### src/rtl/mmio_snapshot_master.sv
// mmio_snapshot_master
// Bus-master sequencer that walks the coprocessor window (address bit 12 = 1)
// in select order. For every select enabled in SEL_MASK it reads spec word 0
// and copies it into consecutive dmem words starting at DEST_BASE.
// Optional feature macro: SNAPSHOT_STAMP_EN appends one extra dmem word
// holding the frame number after the last select.
//
// Handshake: bus_req is held high in every state except IDLE. REQ waits for
// bus_gnt. In SCAN, RD, WR and STAMP nothing advances while bus_gnt is low,
// and m_wren is gated by bus_gnt, so a write only happens on a granted cycle.
// o_dbg_state exposes the FSM state for observation.
module mmio_snapshot_master #(
    parameter logic [31:0] SEL_MASK  = 32'h03033033,
    parameter logic [11:0] DEST_BASE = 12'hF00
) (
    input  logic        clock,
    input  logic        reset,
    input  logic        start,
    output logic        busy,
    output logic        done,
    output logic        bus_req,
    input  logic        bus_gnt,
    output logic [12:0] m_address,
    output logic [31:0] m_data,
    output logic        m_wren,
    input  logic [31:0] m_rdata,
    output logic [15:0] frame_count,
    output logic [2:0]  o_dbg_state
);

    typedef enum logic [2:0] {
        S_IDLE  = 3'd0,
        S_REQ   = 3'd1,
        S_SCAN  = 3'd2,
        S_RD    = 3'd3,
        S_WR    = 3'd4,
`ifdef SNAPSHOT_STAMP_EN
        S_STAMP = 3'd5,
`endif
        S_DONE  = 3'd6
    } state_t;

    // State entered after the final select has been handled.
`ifdef SNAPSHOT_STAMP_EN
    localparam state_t S_LAST = S_STAMP;
`else
    localparam state_t S_LAST = S_DONE;
`endif

    state_t      r_state;
    state_t      w_next;
    logic [4:0]  r_ptr;
    logic [11:0] r_idx;
    logic [31:0] r_hold;
    logic [12:0] r_addr;
    logic [15:0] r_frame;

    logic        w_sel_en;
    logic        w_last;
    logic [11:0] w_dest;

    assign w_sel_en = SEL_MASK[r_ptr];
    assign w_last   = (r_ptr == 5'd31);
    // 12-bit sum: destination wraps modulo 4096.
    assign w_dest   = DEST_BASE + r_idx;

    assign m_address   = r_addr;
    assign frame_count = r_frame;
    assign o_dbg_state = r_state;

`ifdef SNAPSHOT_STAMP_EN
    // Stamp word carries the frame number this sweep is about to complete.
    assign m_data = (r_state == S_STAMP) ? {16'b0, r_frame + 16'd1} : r_hold;
`else
    assign m_data = r_hold;
`endif

    // State register; reset wins over everything including start.
    always_ff @(posedge clock) begin
        if (!reset) begin
            r_state <= S_IDLE;
        end else begin
            r_state <= w_next;
        end
    end

    // Next-state and per-state outputs; granted cycles advance, others hold.
    always_comb begin
        w_next  = r_state;
        busy    = (r_state != S_IDLE);
        bus_req = (r_state != S_IDLE);
        done    = 1'b0;
        m_wren  = 1'b0;
        case (r_state)
            S_IDLE: begin
                if (start) w_next = S_REQ;
            end
            S_REQ: begin
                if (bus_gnt) w_next = S_SCAN;
            end
            S_SCAN: begin
                if (bus_gnt) begin
                    if (w_sel_en)    w_next = S_RD;
                    else if (w_last) w_next = S_LAST;
                end
            end
            S_RD: begin
                if (bus_gnt) w_next = S_WR;
            end
            S_WR: begin
                m_wren = bus_gnt;
                if (bus_gnt) w_next = w_last ? S_LAST : S_SCAN;
            end
`ifdef SNAPSHOT_STAMP_EN
            S_STAMP: begin
                m_wren = bus_gnt;
                if (bus_gnt) w_next = S_DONE;
            end
`endif
            S_DONE: begin
                done   = 1'b1;
                w_next = S_IDLE;
            end
            default: w_next = S_IDLE;
        endcase
    end

    // Datapath: select pointer, slot index, read hold, bus address, frame count.
    always_ff @(posedge clock) begin
        if (!reset) begin
            r_ptr   <= 5'd0;
            r_idx   <= 12'd0;
            r_hold  <= 32'd0;
            r_addr  <= 13'd0;
            r_frame <= 16'd0;
        end else begin
            case (r_state)
                S_REQ: begin
                    if (bus_gnt) begin
                        r_ptr <= 5'd0;
                        r_idx <= 12'd0;
                    end
                end
                S_SCAN: begin
                    if (bus_gnt) begin
                        if (w_sel_en) begin
                            r_addr <= {1'b1, r_ptr, 5'b0, 2'b0};
                        end else if (!w_last) begin
                            r_ptr <= r_ptr + 5'd1;
                        end else begin
`ifdef SNAPSHOT_STAMP_EN
                            r_addr <= {1'b0, w_dest};
`endif
                        end
                    end
                end
                S_RD: begin
                    if (bus_gnt) begin
                        r_hold <= m_rdata;
                        r_addr <= {1'b0, w_dest};
                    end
                end
                S_WR: begin
                    if (bus_gnt) begin
                        r_idx <= r_idx + 12'd1;
                        if (!w_last) begin
                            r_ptr <= r_ptr + 5'd1;
                        end else begin
`ifdef SNAPSHOT_STAMP_EN
                            r_addr <= {1'b0, w_dest + 12'd1};
`endif
                        end
                    end
                end
                S_DONE: begin
                    r_frame <= r_frame + 16'd1;
                end
                default: begin
                end
            endcase
        end
    end

endmodule

### config.mk
export PLATFORM = asap7
export DESIGN_NAME = mmio_snapshot_master
export DESIGN_NICKNAME = d
export VERILOG_FILES = /design/src/rtl/mmio_snapshot_master.sv
export SDC_FILE = /design/constraint.sdc
export NUM_CORES = 1
export LEC_CHECK = 0
export BUFFER_PORTS_ARGS = -buffer_cell BUFx3_ASAP7_75t_R
export CAP_MARGIN = 20
export CORE_MARGIN = 1
export CORE_UTILIZATION = 44
export CORNER = TC
export CTS_CLUSTER_DIAMETER = 25
export CTS_CLUSTER_SIZE = 14
export DETAILED_ROUTE_END_ITERATION = 12
export GPL_TIMING_DRIVEN = 0
export PLACE_DENSITY_LB_ADDON = 0.2
export SLEW_MARGIN = 40
export SYNTH_ARGS = -nofsm -noshare
export SYNTH_HDL_FRONTEND = slang
export SYNTH_SLANG_ARGS = --single-unit
### constraint.sdc
# times in ps, capacitances in fF
create_clock -name clock -period 750 [get_ports clock]
set_clock_uncertainty 5 [all_clocks]
set_input_delay 75 -clock clock [delete_from_list [all_inputs] [get_ports clock]]
set_output_delay 75 -clock clock [all_outputs]
set_load 1 [all_outputs]
[Word level (Yosys, flattened, before mapping)]
Memory sizes are Yosys's and may differ from the RTL's. A register that Yosys moved wholly into a read port is not among the register bits.
Cells that the tools add are included.
Word-level totals
  register bits after elaboration: 81
  bits in latches: 0
  memory bits (writable): 0
  ROM bits: 32
  input port bits: 36
  memories: 1
Operators by class
  $add $sub $neg: 4
  multiply operators: 0
  divide/modulo/power cells: 0
  $lt $le $gt $ge: 1
  eq/ne operators: 14
  shifts and indexed selects: 0
  mux-type cells: 27
  bitwise operators: 0
  reduce and logical (&&, ||, !) cells: 10
Memories
  (name not given): words 32, width 1, read ports 1, clocked after Yosys merged registers in 1, wr ports 0, RTL line 62  | assign w_sel_en = SEL_MASK[r_ptr];
Operator list (number)
  13-bit 2-to-1 mux: 3
  5-bit 2-to-1 mux: 7
  13-bit case mux with 2 select lines: 1
  12-bit 2-to-1 mux: 2
  3-bit 2-to-1 mux: 8
  12-bit case mux with 2 select lines: 1
  16-bit by 1-bit adder with 16-bit output (second input constant): 1
  3-bit case mux with 5 select lines: 1
  5-bit case mux with 3 select lines: 1
  2-bit inequality test (second input constant): 7
  12-bit by 1-bit adder with 12-bit output (second input constant): 1
  12-bit adder (first input constant): 1
  3-bit by 2-bit == test with 1-bit output (second input constant): 2
  3-bit == test (second input constant): 2
  5-bit by 6-bit less-than comparator with 1-bit output (second input constant): 1
  6-bit AND reduction: 1
  3-bit nonzero test: 2
  5-bit by 1-bit adder with 5-bit output (second input constant): 1
  5-bit == test (second input constant): 1
  5-bit AND reduction: 1
  4-bit AND reduction: 1
  2-bit nonzero test: 2
  3-bit by 1-bit == test with 1-bit output (second input constant): 1
  3-bit logical NOT: 1
  4 further kinds: 6

[Depth between registers and ports, before layout]
Gate-level depths: netlist of the first run.
  depth after elaboration: 7
  gate-level depth with buffers: 9
  gate-level depth less buffers: 6

[Worst setup path before layout of the first run]
No wires, ideal clock.
  path type: input to register
  from: input port bus_gnt
  to: register r_idx[10]
  setup time: 20.3 ps
  data arrival time: 277.8 ps
  slack: 446.9 ps
  cell stages on the path: 9
  path buffers: 3
  path through: BUFx2 INVx1 OR3x1 BUFx3 INVx1 BUFx4f OA21x2 AO21x1 AND3x1
On the way
  longest elaborated chain between the ends: 2
Ends and longest elaborated chain
  start, declared: RTL line 22  | input logic bus_gnt,
  2-bit inequality test (no source line)
  3-bit AND reduction (no source line) *
  end signal, assigned: RTL line 165  | r_idx <= r_idx + 12'd1;
  end, declared: RTL line 53  | logic [11:0] r_idx;
Every way passes the cells marked *; elsewhere a longest branch is shown, timed or not.
A chain may end at the register's enable or synchronous reset.

[Worst setup path in the final report of the first run]
  from: register r_state[0] (netlist: o_dbg_state[0])
  to: output port m_wren
On the way
  longest elaborated chain between the ends: 2
Ends and longest elaborated chain
  start, declared: RTL line 50  | state_t r_state;
  start signal, assigned: RTL line 83  | r_state <= w_next;
  3-bit == test: RTL line 94  | case (r_state)
  1-bit 2-to-1 mux: RTL line 94
  end, declared: RTL line 25  | output logic m_wren,
No other way between the ends.

==> metrics.cfg, run 1 <==
[setup_path]
crit_fanout=10
rr_worst_depth=6
rr_endpoint=frame_count[12]
critPathLaunchType=register
criticalPathCategory=reg -> out
arrival_ps=293
worstPathRequired_ps=670
endpoint_kind=primary output
rrSetupSlack_ps=442
reg2reg_from=o_dbg_state[1]
crit_path_start=o_dbg_state[0]
endpoint=m_wren

[timing]
fmax_mhz=2680
hold_violations=0
rsz0062_at_grt=false
period_share=0.497
setup-violations-final=0
relSlewSlack=0.705
fin_crit_ps=373
fin_setup_tns_ps=0
drv_slew=0
worst_slack_ps=377
worstMarginPinSlew_ps=94.3

[cells_and_area]
n_fill_cell=701
fin_util=0.550
final_common_cell=BUFx3
seqCellArea_sq_um=23.9
drive_above_1_share=0.413
area_growth_pct=22.6
multi_input_comb_area_sq_um=28.2
final_cell_mix=BUFx3 (104), DFFHQNx1 (82), INVx1 (79)
num_antenna_cells=0
finalNetCount=621

[cts]
cts_sinks=82
cts_tree=done
clk_pin_slew_ps=24
postCtsSetupBuffers=0
worstSkewPairLatency_ps=64
cts_buffer_depth=2
cts_root_buffer=BUFx4
h-tree-depth=3
cts_buffers=9
cts.repair.resized=0
cts_hold_repair.buffers=0

[floorplanning]
fp.dieH_microns=13.5
design.core.area_sq_um=130
start_util=0.449
die-area_sq_um=183
rows=42
ios=104
die_w_microns=13.5

[run]
drv_cap=0

[detailed_routing]
wirelength_microns=1260
drt_iter0_drc=96
ant_nets=0
route.detailed.wl_per_inst_microns=1.87
dr_total_vias=4570
drc=0
viasPerCell=6.80
dr.pass1.iters=4

[grt]
grt_max_degree=13
grt_pass1_vias=4269
grt_use_m4=0.0258
grt_use_total=0.0860
use_m2=0.205
grt_pass1_wl_microns=2010
grt_util_m3=0.158
grt_overflow=0
busiest_layer=M2

[synth]
synth.top_cell.area_share=0.409
yosysUniqueCellTypes=29
yosys_warnings=1
synth_area_leaders=DFFHQNx1 (41%), OA211x2 (8.2%), AO21x1 (7.2%)
synthesis.area_sq_um=58.5
synthCells=473
synth.net_count=509
ys_seq_area_frac=0.409
ys_ff_latch=82
synth_top_area_cell=DFFHQNx1
syn_area_per_cell_sq_um=0.124

[min_path]
hold_class=in -> reg
min_from=m_rdata[27]

[placement]
portBuffers=101
dp_slack_ps=417
place_congestion=0.554
dp_hpwl_microns=945

[status]
status=finished clean

[power]
powerDensity_mw_per_mm2=4610
leakagePower_nw=77.9
ir_worst_vdd_mv=1.36

-- registers in the layout (all words and copies together), names as in the netlist --
| signal | count |
|---|---|
| frame_count | 16 |
| m_data | 32 |
| r_ptr | 5 |
| w_sel_en | 1 |
| m_address | 13 |
| o_dbg_state | 3 |
| r_idx | 12 |
-- Yosys cell counts --
master    count
AND3x1       26
AND5x1        2
OAI21x1      11
AND4x1        2
NAND2x1      23
OA21x2       12
AND2x4        2
AO21x1       48
OR2x2         8
AND2x2       21
OR5x1         6
DFFHQNx1     82
XNOR2x2       5
AO32x1        6
OAI22x1       6
AOI211x1      5
INVx2         2
OR3x1        22
AOI21x1       7
BUFx3         3
OA211x2      41
XOR2x2        1
XNOR2x1       5
INVx1        79
BUFx2        31
OR4x1        11
NOR2x1        4
BUFx6f        1
BUFx4f        1
-- metal layers --
metal  vias up  routed length [microns]
M7           -                        0
M3         266                      563
M6           0                        0
M4          56                      123
M1        1817                        -
M5           0                       44
M2        2431                      526
-- kinds of logic after synthesis --
kind of cell,after synthesis,share of synthesized area
and+or+nand+nor,127,0.199
xor gates and xnor gates,11,0.0314
buffers and inverters,117,0.109
AOI/OAI and AO/OA,136,0.252
DFF,82,0.409
-- power by group --
part / internal (mW) / switching, mW
combinational: 0.0459 / 0.0461
sequential: 0.143 / 0.00371
clock: 0.0497 / 0.0425
-- cell type report --
class                      count  area share
tap                           84      0.0341
multi-input combinational    274       0.394
inverter                      81      0.0498
timing repair buffer         101       0.123
sequential                    82       0.333
buffer                        36      0.0388
clock buffer                  14      0.0272
-- worst max-delay path, cell delays in order, from the launching register on --
cell,delay (ps)
DFFHQNx1,53
BUFx3,28
NAND2x1,19
OR3x1,33
BUFx3,29
INVx1,18
BUFx4f,27
BUFx3,21
-- stage by stage --
step / instance area (sq um) / hold WS (ps) / total power [mW] / std cells
6_report: 71.7 / 33.9 / 0.331 / 672
5_1_grt: 71.7 / 27.9 / 0.341 / 672
4_1_cts: 71.7 / 31.6 / 0.332 / 672
3_5_place_dp: 69.8 / 53.9 / 0.244 / 658
3_3_place_gp: 69.8 / 53.5 / 0.244 / 658
2_1_floorplan: 58.5 / 51.4 / 0.218 / 473
-- worst min path at each step --
stage	to	slack (ps)	cells past startpoint
global placement	m_address[11]	54	1
floorplan	m_address[8]	51	1
global route	m_data[27]	28	2
finish	m_data[27]	34	2
CTS	m_data[27]	32	2
detailed placement	m_address[11]	54	1
Power figures use the tool's default switching activity.
==> run 2: changes to the inputs <==
Settings changed: ABC_AREA from default to 1.
Clock period 750 ps to 380 ps, I/O delays scaled along.
==> metrics.cfg, run 2 <==
[setup_path]
critPathLaunchType=register
rr_worst_depth=7
worstPathRequired_ps=337
endpoint_kind=primary output
crit_fanout=7
arrival_ps=280
criticalPathCategory=reg -> out

[power]
powerDensity_mw_per_mm2=9930
power.total_mw=0.774
ir_worst_vdd_mv=2.90
leakagePower_nw=80.3

[timing]
relSlewSlack=0.679
setup-violations-final=0
hold_violations=0
fin_setup_tns_ps=0
fin_crit_ps=323
drv_slew=0
worstMarginPinSlew_ps=103
period_share=0.849
fmax_mhz=3100
rsz0062_at_grt=false

[synth]
synth-async-reset-ratio=0
ys_seq_area_frac=0.390
synthFlopType=DFFHQNx1
synth_comb_area_leader=compound AO/OA/AOI/OAI gates
yosysMostFrequentCell=INVx1
synth.top_cell.area_share=0.390
yosysUniqueCellTypes=33
ys_ff_latch=82
synthCells=497
synth_xor_xnor_area_share=0.0105
syn_area_per_cell_sq_um=0.123
synth_top_area_cell=DFFHQNx1
synth_area_leaders=DFFHQNx1 (39%), OA21x2 (13%), NOR2x1 (6.7%)
synth-compound-area-share=0.273
synthesis.area_sq_um=61.3
synthAdderAreaFrac=0
synthSimpleGateAreaFrac=0.219
synth.net_count=533
netlist_top_cells_count=INVx1 (92), DFFHQNx1 (82), OA21x2 (79)
yosys_warnings=1

[cts]
cts_tree=done
h-tree-depth=3
cts_buffer_depth=2
cts_root_buffer=BUFx4
cts_buffers=9
clk_pin_slew_ps=26
cts_sinks=82
worstSkewPairLatency_ps=65
cts.repair.resized=0

[detailed_routing]
drc=0
top_layer_used=M5
dr_total_vias=4539
route.detailed.wl_per_inst_microns=1.65
viasPerCell=6.05
wl_m4_microns=71
dr.pass1.iters=4
wl_m2_microns=489
m3_length_microns=620
ant_nets=0
drt_iter0_drc=48
wirelength_microns=1240

[placement]
dp_hpwl_microns=936
place_congestion=0.547
place_inst=685
portBuffers=102

[cells_and_area]
seqCellArea_sq_um=23.9
multi_input_comb_area_sq_um=30.8
drive_above_1_share=0.461
final_cell_mix=BUFx3 (104), INVx1 (92), DFFHQNx1 (82)
largest_register_ffs=32
num_antenna_cells=0
finalNetCount=695
final_common_cell=BUFx3
area_growth_pct=27.1
fin_cells=750
n_fill_cell=763

[floorplanning]
ios=104
die_w_microns=13.8
fp.dieH_microns=13.8
die-area_sq_um=191
design.core.area_sq_um=137
rows=43
start_util=0.449

[min_path]
hold_depth=3
hold_class=in -> reg

[grt]
grt_pass1_wl_microns=2000
grt_pass1_vias=4480
grt_overflow=0
grt_max_degree=14
grt_use_total=0.0807

[run]
drv_cap=0

[status]
status=finished clean

run 2: cell count changes after synthesis, moves of 8 or more:
cell and delta:
INVx1 +13, AND3x1 -13, AOI21x1 +14, NAND2x1 +9, NOR2x1 +43, AO21x1 -29, OA211x2 -38, OR2x2 -8
OAI21x1 +10, OA21x2 +67, OR4x1 -10, BUFx2 -17, OR3x1 -15
run 2: through the flow:
stage                util  hold WS [ps]  instance area (sq um)  worst slack [ps]
finish              0.570          4.54                   78.0              57.2
detailed placement  0.532          48.4                   72.8              99.0
global route        0.570        0.0447                   78.0              46.2
global placement    0.532          47.8                   72.8               101
CTS                 0.561          1.24                   76.7              57.2
floorplan               -          43.8                   61.3               118
run 2: layout make-up:
cell class	count	area share
multi-input cells	294	0.396
flip-flops and latches	82	0.307
repair buffers	151	0.160
inverters	99	0.0589
well taps	86	0.0322
plain buffers	22	0.0254
clock buffers	13	0.0178
clock inverters	3	0.00318
run 2: cell families after synthesis:
| group | Yosys count |
|---|---|
| simple gates | 136 |
| buf+inv | 121 |
| compound gates | 154 |
| flops | 82 |
| xor+xnor | 4 |
run 2: final timing paths:
check,start,end,slack (ps)
max,o_dbg_state[2],m_wren,57
min,m_rdata[14],m_data[14],5
max reg2reg,o_dbg_state[0],m_address[7],97
min reg2reg,m_address[10],m_address[10],48
run 2: repair_timing:
item                      4_1_cts  5_1_grt
hold endpoints to repair       32       17
hold buffers                   32       17
setup buffers                   0        0
run 2: layer usage:
metal | GRT usage | up-vias
M3 | 0.161 | 192
M1 | - | 1906
M6 | 0 | 0
M5 | 0.0376 | 0
M4 | 0.0227 | 87
M7 | 0 | -
M2 | 0.175 | 2354
run 2: worst max-delay path: stages, from the launching register on:
cell and delay, ps:
DFFHQNx1 80, INVx4 19, AND3x4 34, NAND2x1 36, INVx4 21, BUFx3 23
run 2: power breakdown:
| group | internal (mW) | total, mW | leakage (nW) | switching, mW |
|---|---|---|---|---|
| registers | 0.302 | 0.329 | 18.0 | 0.0266 |
| clock network | 0.0655 | 0.156 | 1.90 | 0.0900 |
| logic | 0.141 | 0.289 | 60.4 | 0.149 |
| total | 0.509 | 0.774 | 80.3 | 0.265 |
==> run 3: changes to the inputs <==
Settings changed: ABC_AREA 1 to 0.
Clock period 380 ps to 337 ps, I/O delays scaled along.
==> metrics.cfg, run 3 (synthesized netlist as in run 1, its figures left out) <==
[cells_and_area]
finalNetCount=653
largest_register_ffs=32
final_common_cell=BUFx3
area_growth_pct=26.8
num_antenna_cells=0
final_cell_mix=BUFx3 (103), DFFHQNx1 (82), INVx1 (78)
drive_above_1_share=0.445

[cts]
h-tree-depth=3
cts_tree=done
clk_pin_slew_ps=24
cts_sinks=82
cts_buffer_depth=2
worstSkewPairLatency_ps=64
cts_root_buffer=BUFx4
cts_buffers=9

[placement]
dp_hpwl_microns=945
place_congestion=0.554
dp_slack_ps=32.1
portBuffers=101

[timing]
fin_crit_ps=319
setup-violations-final=0
worstMarginPinSlew_ps=93.8
worst_slack_ps=18.4
drv_slew=0
relSlewSlack=0.707
rsz0062_at_grt=false
fmax_mhz=3140
hold_violations=0
period_share=0.945
fin_setup_tns_ps=0

[power]
leakagePower_nw=80.4
powerDensity_mw_per_mm2=10000
ir_worst_vdd_mv=3.02

[min_path]
hold_depth=3
hold_class=in -> reg

[floorplanning]
die_w_microns=13.5
fp.dieH_microns=13.5
design.core.area_sq_um=130
ios=104
start_util=0.449
die-area_sq_um=183
rows=42

[detailed_routing]
ant_nets=0
route.detailed.wl_per_inst_microns=1.83
dr_total_vias=4703
wirelength_microns=1290
drc=0
drt_iter0_drc=100
viasPerCell=6.68
dr.pass1.iters=4

[grt]
grt_overflow=0
grt_pass1_wl_microns=2070
grt_use_total=0.0878
grt_pass1_vias=4428
grt_max_degree=13

[status]
status=finished clean

[setup_path]
crit_fanout=10
arrival_ps=280
endpoint_kind=primary output
criticalPathCategory=reg -> out
worstPathRequired_ps=298
rr_worst_depth=6
critPathLaunchType=register

[run]
drv_cap=0

-- run 3: final timing paths --
kind / from / end / slack (ps)
min reg2reg: m_address[11] / m_address[11] / 54
max: o_dbg_state[0] / m_wren / 18
min: m_rdata[26] / m_data[26] / 10
max reg2reg: o_dbg_state[1] / frame_count[12] / 28
-- run 3: critical path: stages, from the launching register on --
cell	delay, ps
DFFHQNx1	57
BUFx6f	24
NAND2x1	16
OR3x1	33
BUFx3	29
INVx2	14
BUFx6f	22
BUFx3	19
-- run 3: report_power, final --
part / internal [mW] / switching [mW] / leakage, nW / total, mW
Sequential: 0.317 / 0.00858 / 18.0 / 0.326
Combinational: 0.108 / 0.105 / 59.9 / 0.213
Clock: 0.111 / 0.0936 / 2.61 / 0.204
Total: 0.536 / 0.207 / 80.4 / 0.743
-- run 3: routing by layer --
metal / global-route usage / vias to the layer above / routed length [microns]
M7: 0 / - / 0
M6: 0 / 0 / 0
M5: 0.0323 / 0 / 42
M4: 0.0274 / 57 / 132
M3: 0.166 / 295 / 596
M2: 0.205 / 2471 / 515
M1: - / 1880 / -
-- run 3: final cells by class --
type	count	area, sq um
fill	682	56.2
multi-input combinational	274	28.2
sequential	82	23.9
timing repair buffer	133	11.2
inverter	81	3.59
buffer	36	2.87
tap	84	2.45
clock buffer	14	1.95
-- run 3: timing repair --
item                                    in CTS  in global routing
endpoints found under the setup margin       0                  1
hold buffers                                32                  0
resized for setup                            0                  3
setup buffers                                0                  0
hold endpoints to repair                    32                  0
-- run 3: metrics by stage --
stage / cell area (sq um) / instances / hold WS [ps] / power, mW / util
3_3_place_gp: 69.8 / 658 / 53.5 / 0.542 / 0.535
6_report: 74.2 / 704 / 9.90 / 0.743 / 0.569
5_1_grt: 74.2 / 704 / 3.93 / 0.767 / 0.569
4_1_cts: 74.1 / 704 / 7.55 / 0.745 / 0.568
2_1_floorplan: 58.5 / 473 / 48.1 / 0.486 / -
3_5_place_dp: 69.8 / 658 / 53.9 / 0.543 / 0.535
